<file path="src/rtl/transition_window_accum_pkg.sv">
// rtl/transition_window_accum_pkg.sv - shared types and width helpers for the transition window accumulator
package qtt_pkg;

  typedef enum logic [1:0] {
    IDLE  = 2'd0,
    LOAD  = 2'd1,
    ACCUM = 2'd2
  } state_e;

  // Accumulator width: one per-word count field plus enough bits for the window length.
  function automatic int sum_width(input int word_size, input int win_w);
    return $clog2(word_size) + win_w;
  endfunction

endpackage

</file>
<file path="src/rtl/transition_window_accum_if.sv">
// rtl/transition_window_accum_if.sv - control, count stream and result bundle; out_min/out_max under QTT_WINDOW_MINMAX_EN
interface transition_window_accum_if #(
  parameter int WORD_SIZE = 64,
  parameter int WIN_W     = 16
) ();
  import qtt_pkg::*;

  localparam int CNT_W = $clog2(WORD_SIZE);
  localparam int SUM_W = sum_width(WORD_SIZE, WIN_W);

  logic             enable;
  logic [WIN_W-1:0] win_len;
  logic [SUM_W-1:0] threshold;
  logic             in_valid;
  logic [CNT_W-1:0] in_count;
  logic             out_valid;
  logic             out_ready;
  logic [SUM_W-1:0] out_sum;
  logic             out_over;
  logic             drop;
  logic             busy;
`ifdef QTT_WINDOW_MINMAX_EN
  logic [CNT_W-1:0] out_min;
  logic [CNT_W-1:0] out_max;
`endif

  modport master (
    output enable, win_len, threshold, in_valid, in_count, out_ready,
    input  out_valid, out_sum, out_over, drop, busy
`ifdef QTT_WINDOW_MINMAX_EN
    , input out_min, out_max
`endif
  );

  modport slave (
    input  enable, win_len, threshold, in_valid, in_count, out_ready,
    output out_valid, out_sum, out_over, drop, busy
`ifdef QTT_WINDOW_MINMAX_EN
    , output out_min, out_max
`endif
  );

endinterface

</file>
<file path="src/rtl/transition_window_accum_minmax.sv">
// rtl/transition_window_accum_minmax.sv - per-window min/max of in_count, used under QTT_WINDOW_MINMAX_EN
module tw_minmax #(
  parameter int CNT_W = 6
) (
  input  logic             clk,
  input  logic             rst_n,
  input  logic             clr_i,
  input  logic             accept_i,
  input  logic             complete_i,
  input  logic             take_i,
  input  logic [CNT_W-1:0] count_i,
  output logic [CNT_W-1:0] out_min_o,
  output logic [CNT_W-1:0] out_max_o
);

  logic [CNT_W-1:0] run_min_q, run_min_d, run_max_q, run_max_d;
  logic [CNT_W-1:0] min_q, min_d, max_q, max_d;
  logic [CNT_W-1:0] word_min, word_max;

  assign word_min = (count_i < run_min_q) ? count_i : run_min_q;
  assign word_max = (count_i > run_max_q) ? count_i : run_max_q;

  // Running extremes restart at each window; reported pair follows the sum register.
  always_comb begin
    run_min_d = run_min_q;
    run_max_d = run_max_q;
    min_d     = min_q;
    max_d     = max_q;
    if (clr_i) begin
      run_min_d = '1;
      run_max_d = '0;
    end
    if (accept_i) begin
      if (complete_i) begin
        run_min_d = '1;
        run_max_d = '0;
        if (take_i) begin
          min_d = word_min;
          max_d = word_max;
        end
      end else begin
        run_min_d = word_min;
        run_max_d = word_max;
      end
    end
  end

  // State registers.
  always_ff @(posedge clk or negedge rst_n) begin
    if (!rst_n) begin
      run_min_q <= '1;
      run_max_q <= '0;
      min_q     <= '1;
      max_q     <= '0;
    end else begin
      run_min_q <= run_min_d;
      run_max_q <= run_max_d;
      min_q     <= min_d;
      max_q     <= max_d;
    end
  end

  assign out_min_o = min_q;
  assign out_max_o = max_q;

endmodule

</file>
<file path="src/rtl/transition_window_accum.sv">
// rtl/transition_window_accum.sv - windowed sign-change sum with threshold flag; QTT_WINDOW_MINMAX_EN adds min/max
module transition_window_accum
  import qtt_pkg::*;
#(
  parameter int WORD_SIZE = 64,
  parameter int WIN_W     = 16
) (
  input logic                     clk,
  input logic                     rst_n,
  transition_window_accum_if.slave bus
);

  localparam int CNT_W = $clog2(WORD_SIZE);
  localparam int SUM_W = sum_width(WORD_SIZE, WIN_W);

  state_e           state_q, state_d;
  logic [WIN_W-1:0] win_q, win_d, rem_q, rem_d;
  logic [SUM_W-1:0] thr_q, thr_d, acc_q, acc_d, sum_q, sum_d;
  logic             valid_q, valid_d, over_q, over_d, drop_q, drop_d;
  logic             busy;

  logic [WIN_W-1:0] win_eff;
  logic [SUM_W-1:0] acc_sum;
  logic             accept, last_word, complete, take;

  assign win_eff   = (bus.win_len == '0) ? WIN_W'(1) : bus.win_len;
  assign acc_sum   = acc_q + SUM_W'(bus.in_count);
  assign accept    = (state_q == ACCUM) && bus.in_valid;
  assign last_word = (rem_q == WIN_W'(1));
  assign complete  = accept && last_word;
  // A finished window is only taken if the output slot is free or being emptied now.
  assign take      = complete && (!valid_q || bus.out_ready);

  // FSM state register.
  always_ff @(posedge clk or negedge rst_n) begin
    if (!rst_n) state_q <= IDLE;
    else        state_q <= state_d;
  end

  // FSM next state: enable low returns to IDLE from anywhere.
  always_comb begin
    state_d = state_q;
    case (state_q)
      IDLE:    if (bus.enable) state_d = LOAD;
      LOAD:    state_d = bus.enable ? ACCUM : IDLE;
      ACCUM:   if (!bus.enable) state_d = IDLE;
      default: state_d = IDLE;
    endcase
  end

  // FSM outputs.
  always_comb begin
    busy = (state_q != IDLE);
  end

  // Datapath next state: window setup, accumulation, result slot and drop flag.
  always_comb begin
    win_d   = win_q;
    rem_d   = rem_q;
    thr_d   = thr_q;
    acc_d   = acc_q;
    sum_d   = sum_q;
    over_d  = over_q;
    valid_d = valid_q;
    drop_d  = drop_q;
    if (state_q == IDLE && bus.enable) drop_d = 1'b0;
    if (state_q == LOAD) begin
      win_d = win_eff;
      rem_d = win_eff;
      thr_d = bus.threshold;
      acc_d = '0;
    end
    if (valid_q && bus.out_ready) valid_d = 1'b0;
    if (accept) begin
      if (last_word) begin
        acc_d = '0;
        rem_d = win_q;
        if (take) begin
          sum_d   = acc_sum;
          over_d  = (acc_sum > thr_q);
          valid_d = 1'b1;
        end else begin
          drop_d = 1'b1;
        end
      end else begin
        acc_d = acc_sum;
        rem_d = rem_q - WIN_W'(1);
      end
    end
  end

  // Datapath registers.
  always_ff @(posedge clk or negedge rst_n) begin
    if (!rst_n) begin
      win_q   <= '0;
      rem_q   <= '0;
      thr_q   <= '0;
      acc_q   <= '0;
      sum_q   <= '0;
      over_q  <= 1'b0;
      valid_q <= 1'b0;
      drop_q  <= 1'b0;
    end else begin
      win_q   <= win_d;
      rem_q   <= rem_d;
      thr_q   <= thr_d;
      acc_q   <= acc_d;
      sum_q   <= sum_d;
      over_q  <= over_d;
      valid_q <= valid_d;
      drop_q  <= drop_d;
    end
  end

  assign bus.out_valid = valid_q;
  assign bus.out_sum   = sum_q;
  assign bus.out_over  = over_q;
  assign bus.drop      = drop_q;
  assign bus.busy      = busy;

`ifdef QTT_WINDOW_MINMAX_EN
  tw_minmax #(.CNT_W(CNT_W)) u_minmax (
    .clk        (clk),
    .rst_n      (rst_n),
    .clr_i      (state_q == LOAD),
    .accept_i   (accept),
    .complete_i (complete),
    .take_i     (take),
    .count_i    (bus.in_count),
    .out_min_o  (bus.out_min),
    .out_max_o  (bus.out_max)
  );
`endif

endmodule

</file>
<file path="src/flat_wrapper.sv">
// flat-port wrapper written by rule: the top's interface ports become plain ports
module transition_window_accum_flat import qtt_pkg::*;
#(
  parameter int WORD_SIZE = 64,
  parameter int WIN_W     = 16
)
  (clk, rst_n, bus_enable, bus_win_len, bus_threshold, bus_in_valid, bus_in_count, bus_out_ready, bus_out_valid, bus_out_sum, bus_out_over, bus_drop, bus_busy);
  transition_window_accum_if #(.WORD_SIZE(WORD_SIZE), .WIN_W(WIN_W)) bus_i ();
  input logic clk;
  input logic rst_n;
  input wire logic [$bits(bus_i.enable)-1:0] bus_enable;
  input wire logic [$bits(bus_i.win_len)-1:0] bus_win_len;
  input wire logic [$bits(bus_i.threshold)-1:0] bus_threshold;
  input wire logic [$bits(bus_i.in_valid)-1:0] bus_in_valid;
  input wire logic [$bits(bus_i.in_count)-1:0] bus_in_count;
  input wire logic [$bits(bus_i.out_ready)-1:0] bus_out_ready;
  output wire logic [$bits(bus_i.out_valid)-1:0] bus_out_valid;
  output wire logic [$bits(bus_i.out_sum)-1:0] bus_out_sum;
  output wire logic [$bits(bus_i.out_over)-1:0] bus_out_over;
  output wire logic [$bits(bus_i.drop)-1:0] bus_drop;
  output wire logic [$bits(bus_i.busy)-1:0] bus_busy;
  assign bus_i.enable = bus_enable;
  assign bus_i.win_len = bus_win_len;
  assign bus_i.threshold = bus_threshold;
  assign bus_i.in_valid = bus_in_valid;
  assign bus_i.in_count = bus_in_count;
  assign bus_i.out_ready = bus_out_ready;
  assign bus_out_valid = bus_i.out_valid;
  assign bus_out_sum = bus_i.out_sum;
  assign bus_out_over = bus_i.out_over;
  assign bus_drop = bus_i.drop;
  assign bus_busy = bus_i.busy;
  transition_window_accum #(.WORD_SIZE(WORD_SIZE), .WIN_W(WIN_W)) u_core (.clk(clk), .rst_n(rst_n), .bus(bus_i));
endmodule
</file>
<file path="config.mk">
export PLATFORM = asap7
export DESIGN_NAME = transition_window_accum_flat
export DESIGN_NICKNAME = d
export VERILOG_FILES = /design/src/rtl/transition_window_accum_pkg.sv /design/src/rtl/transition_window_accum_if.sv /design/src/rtl/transition_window_accum_minmax.sv /design/src/rtl/transition_window_accum.sv /design/src/flat_wrapper.sv
export SDC_FILE = /design/constraint.sdc
export NUM_CORES = 1
export LEC_CHECK = 0
export BUFFER_PORTS_ARGS = -buffer_cell BUFx2_ASAP7_75t_R
export CORE_MARGIN = 2.5
export CORE_UTILIZATION = 47
export CORNER = TC
export DETAILED_ROUTE_END_ITERATION = 6
export PLACE_DENSITY = 0.68
export SLEW_MARGIN = 25
export SYNTH_ARGS = -nofsm -noshare
export SYNTH_HDL_FRONTEND = slang
export SYNTH_SLANG_ARGS = --single-unit
export TNS_END_PERCENT = 1
</file>
<file path="constraint.sdc">
# times in ps, capacitances in fF
create_clock -name clk -period 745 [get_ports clk]
set_input_delay 149 -clock clk [delete_from_list [all_inputs] [get_ports clk]]
set_output_delay 149 -clock clk [all_outputs]
set_load 3 [all_outputs]
</file>
======== Word-level counts from Yosys, hierarchy flattened ========
Index checks and enable logic that the tools add are counted.
operators by class
  add/subtract/negate cells ............... 2
  magnitude comparators ................... 1
  eq/ne operators ......................... 5
  multiplexer cells ....................... 19
  reductions and logical operators ........ 13
operators by type and width
  cell                                                count
  two-way mux 22 bit                                  3
  two-way mux 16 bit                                  4
  adder 22 x 6 -> 22 bit                              1
  > comparator 22 bit                                 1
  == test 16 x 1 -> 1 bit, second input constant      1
  zero test 16 bit                                    1
  subtractor 16 x 1 -> 16 bit, second input constant  1
  two-way mux 1 bit                                   8
  two-way mux 2 bit                                   3
  one-hot mux 2 bit (3 select lines)                  1
  logical AND 1 bit                                   5
  inequality test 2 bit, second input constant        2
  nonzero test 2 bit                                  2
  AND reduction 3 bit                                 1
  == test 2 x 1 -> 1 bit, second input constant       1
  == test 2 bit, second input constant                1
  zero test 2 bit                                     1
  AND reduction 2 bit                                 1
  zero test 1 bit                                     1
  logical OR 1 bit                                    1
storage, ports and cells
  register bits after elaboration ......... 103
  bits of input ports ..................... 49
  logic and storage cells ................. 49

======== Depth between registers and ports, before layout ========
  word-level depth ........................ 7
  mapped depth ............................ 13
  mapped depth without buffers ............ 13

======== Worst setup path after synthesis ========
Ideal clock, no wire load.
  path type ............................... input-to-reg
  start ................................... in bus_in_count[4]
  end ..................................... reg u_core.over_q, in the netlist u_core.bus.out_over
  arrival time ............................ 456.5 ps
  required time ........................... 721.2 ps
  slack ................................... 264.8 ps
  stages .................................. 11
  buffers on the path ..................... 1
  cell sequence ........................... XOR2x2 -> OR3x1 -> NOR3x1 -> AO21x1 -> BUFx2 -> AND4x1 -> AO211x2 -> AND5x1 -> OA211x2 -> OAI21x1 -> AOI21x1
on the way
  word-level cells in the longest chain between the ends .. 2
RTL lines
  what                    line                            RTL
  from (decl)             flat_wrapper.sv:15              input wire logic [$bits(bus_i.in_count)-1:0] bus_in_count;
  adder 22 x 6 -> 22 bit  transition_window_accum.sv:27   assign acc_sum = acc_q + SUM_W'(bus.in_count);
  > comparator 22 bit     transition_window_accum.sv:80   over_d = (acc_sum > thr_q);
  to (signal assigned)    transition_window_accum.sv:109  over_q <= over_d;
  to (decl)               transition_window_accum.sv:19   logic valid_q, valid_d, over_q, over_d, drop_q, drop_d;
No other way between the ends.
A chain may end at the register's enable or synchronous reset.

======== Worst setup path after layout ========
  start ................................... reg u_core.acc_q[8]
  end ..................................... reg u_core.over_q, in the netlist u_core.bus.out_over
on the way
  word-level cells in the longest chain between the ends .. 2
RTL lines
  what                    line                            RTL
  from (decl)             transition_window_accum.sv:18   logic [SUM_W-1:0] thr_q, thr_d, acc_q, acc_d, sum_q, sum_d;
  from (signal assigned)  transition_window_accum.sv:98   acc_q <= '0;
  from (signal assigned)  transition_window_accum.sv:107  acc_q <= acc_d;
  adder 22 x 6 -> 22 bit  transition_window_accum.sv:27
  > comparator 22 bit     transition_window_accum.sv:80
No other way between the ends.

==> results.yml <==
grt:
  m4_usage_pct: 2.179
  busiest_layer: "M2"
  gr-usage-m3_pct: 14.56
  grt_use_total_pct: 6.953
  use_m2_pct: 14.65
  overflow: 0
  grt_pass1_vias: 6313
  grt_pass1_wl_um: 3332
  grt_max_degree: 72
clocking:
  cts_tree: "built"
  path_clk_slew_ps: 31
  clkSinkCount: 103
  cts.path.max_buffers: 2
  cts_setup_buffers: 0
  cts_buffers: 9
  cts.hold.buffers_added: 0
  root_buffer: "BUFx4"
  post_cts_resized: 0
  htree_levels: 3
  insertion_delay_ps: 69
synth:
  ys_ff_latch: 103
  synth_flop_cell: "DFFASRHQNx1"
  synthCells: 670
  synthAdderAreaFrac_pct: 1.332
  synth_comb_area_leader: "compound AO/OA/AOI/OAI gates"
  syn_area_um2: 94.16
  yosys.area_share.simple_pct: 19.94
  syn_area_per_cell_um2: 0.1405
  ys_types: 41
  synth_compound_area_share_pct: 24.28
  async_reset_ff_share_pct: 100.0
  synth_xor_area_share_pct: 6.318
  ys_seq_area_share_pct: 41.47
  yosys_warnings: 1
die:
  fp.dieH_um: 19.15
  die_w_um: 19.15
  coreArea_um2: 194.1
  ios: 75
  rows: 51
  die-area_um2: 366.8
  initial_core_util_pct: 48.52
route:
  vias: 6868
  drt_wl_total_um: 2136
  drtPass1Iterations: 3
  wl_m4_um: 202
  wl_m2_um: 747
  wl_m3_um: 1090
  drc_errors: 0
  vias_per_cell: 7.353
  dr.first_iter.drc_count: 222
  ant_nets: 0
  routedWlPerCell_um: 2.287
setup_path:
  cp.arrival_ps: 572
  cp.required_ps: 794
  crit_path_end_kind: "register"
  crit_type: "register to register"
  cp_max_fo: 10
  cp-start-kind: "register"
run_status:
  status: "finished, final reports clean"
power_and_ir_drop:
  leakagePower_nw: 76.64
  power_frac_comb_pct: 35.9
  power_mw: 0.4558
  netSwitchingFraction_pct: 37.70
  power_density_mw_per_mm2: 4266
  clkPwrFrac_pct: 18.3
  internal-power_mw: 0.2838
  vdd_drop_max_uv: 1278
  switchingPower_mw: 0.1718
  p_seq_share_pct: 45.9
timing:
  max_slew_margin_pct: 36.80
  skew_ps: 6.835
  worst_slack_ps: 222.3
  rsz0062_at_grt: "no"
  drv_slew: 0
  fin_tns_setup_ps: 0
  finalSetupViolations: 0
  clock.fmax_ghz: 1.913
  final.min_clock_period_ps: 522.7
  hold_viol_final: 0
  period_share_pct: 70.16
  worstMarginPinSlew_ps: 202.2
layout:
  area_delta_synth_final_pct: 13.46
  drive_gt1_share_pct: 28.85
  finish.net_count: 878
  diodes: 0
  fillers: 1015
worst_hold_path:
  hold_path.class: "register to register"
run:
  cap_violations: 0
placement:
  numPortBuffers: 74
  hpwl_um: 1607
  preCtsSetupSlack_ps: 178.0
  gp_congestion: 0.5804
[flip-flops by register name, indices dropped and copies added (netlist names)]
name                  flops
u_core.bus.out_over       1
u_core.acc_q             22
u_core.bus.out_valid      1
u_core.win_q             16
u_core.rem_q             16
u_core.bus.out_sum       22
u_core.state_q            2
u_core.thr_q             22
u_core.bus.drop           1
[logic make-up (layout without fill, tap and decap cells)]
| group | Yosys count | after routing |
|---|---|---|
| DFF | 103 | 103 |
| buffers and inverters | 113 | 173 |
| and+or+nand+nor | 204 | 204 |
| AOI/OAI and AO/OA | 203 | 203 |
| other | 1 | 103 |
| xor gates and xnor gates | 37 | 37 |
| adders and majority gates | 9 | 9 |
[power groups by stage]
stage	clock, mW	sequential, mW	combinational (mW)
after global routing	0.0886	0.211	0.171
after CTS	0.0840	0.209	0.162
after detailed placement	0	0.213	0.161
after global placement	0	0.212	0.159
final	0.0832	0.209	0.163
after floorplan	0	0.203	0.145
[cells in the final DEF (no fill, tap or decap), types with 12 or more instances in the layout]
cell type | netlist | layout
XOR2x2 | 15 | 15
OAI21x1 | 23 | 23
OR2x2 | 12 | 12
AND2x2 | 18 | 18
OR3x1 | 23 | 23
AO21x1 | 65 | 65
AO32x1 | 21 | 21
NOR2x1 | 39 | 39
OA211x2 | 19 | 19
OA21x2 | 38 | 38
NAND2x1 | 41 | 41
XNOR2x2 | 21 | 21
DFFASRHQNx1 | 103 | 103
AND3x1 | 35 | 35
BUFx2 | 31 | 75
INVx1 | 78 | 78
TIEHIx1 | 1 | 103
[critical path: stages, from the launching register on]
cell	delay (ps)
DFFASRHQNx1	97
OR4x1	79
OR5x1	76
OR2x2	36
OR4x1	45
XNOR2x1	32
XOR2x2	38
OA211x2	29
AND4x2	41
OAI21x1	15
AOI21x1	12
[synth_stat cells, types with 2 or more instances]
cell | n | area share [%]
NOR2x1 | 39 | 3.6
OAI22x1 | 2 | 0.31
AND3x1 | 35 | 3.3
AOI21x1 | 10 | 1.2
AO21x1 | 65 | 6.0
XNOR2x2 | 21 | 3.6
OA211x2 | 19 | 2.4
OA22x2 | 3 | 0.46
OA21x2 | 38 | 4.1
OAI21x1 | 23 | 2.8
AO22x1 | 2 | 0.28
AND5x1 | 4 | 0.50
BUFx2 | 31 | 2.4
BUFx6f | 3 | 0.46
AND2x2 | 18 | 1.7
MAJx2 | 8 | 1.1
AND4x1 | 10 | 1.1
OR3x1 | 23 | 2.1
AOI22x1 | 2 | 0.31
AO32x1 | 21 | 2.6
OR5x1 | 7 | 0.87
OR2x2 | 12 | 1.1
NOR3x1 | 3 | 0.51
AO211x2 | 5 | 1.2
XOR2x2 | 15 | 2.6
NAND2x1 | 41 | 3.8
AO221x1 | 4 | 0.62
INVx1 | 78 | 3.6
OR4x1 | 10 | 1.1
AO31x2 | 2 | 0.50
AOI211x1 | 4 | 0.74
DFFASRHQNx1 | 103 | 41
[final cells by class]
cell class	count	area (um2)	share of cell area [%]
clock buffer	11	1.064	0.9963
clock inverter	4	0.5832	0.5459
inverter	78	3.412	3.194
multi-input combinational	453	48.84	45.72
sequential	103	39.05	36.55
tap	102	2.974	2.784
tie	103	4.505	4.217
timing repair buffer	80	6.401	5.992
[per-stage QoR]
| stage | hold slack, ps | std cells | cell area, um2 | utilization (%) |
|---|---|---|---|---|
| floorplan | 54.00 | 772 | 98.62 | - |
| global placement | 55.85 | 917 | 104.5 | 53.87 |
| detailed placement | 56.28 | 917 | 104.5 | 53.87 |
| CTS | 55.53 | 932 | 106.2 | 54.71 |
| global route | 57.90 | 934 | 106.8 | 55.04 |
| finish | 57.36 | 934 | 106.8 | 55.04 |
[worst paths after layout]
check	startpoint	endpoint	slack (ps)	cells after the start
setup / recovery	u_core.acc_q[8]	u_core.bus.out_over	222	10
hold / removal	u_core.win_q[14]	u_core.win_q[14]	57	1
setup reg to reg	u_core.acc_q[8]	u_core.bus.out_over	222	10
hold reg to reg	u_core.win_q[14]	u_core.win_q[14]	57	1
max in group asynchronous	rst_n	u_core.acc_q[12]	508	4
min in group asynchronous	rst_n	u_core.thr_q[10]	73	1
[metal layers]
layer	vias to the layer above	part of all wire, %
M3	430	51
M2	3808	35
M5	0	4.5
M4	78	9.5
M6	0	0
M7	-	0
M1	2552	-
Note: power is estimated with default switching activity, not from simulation.
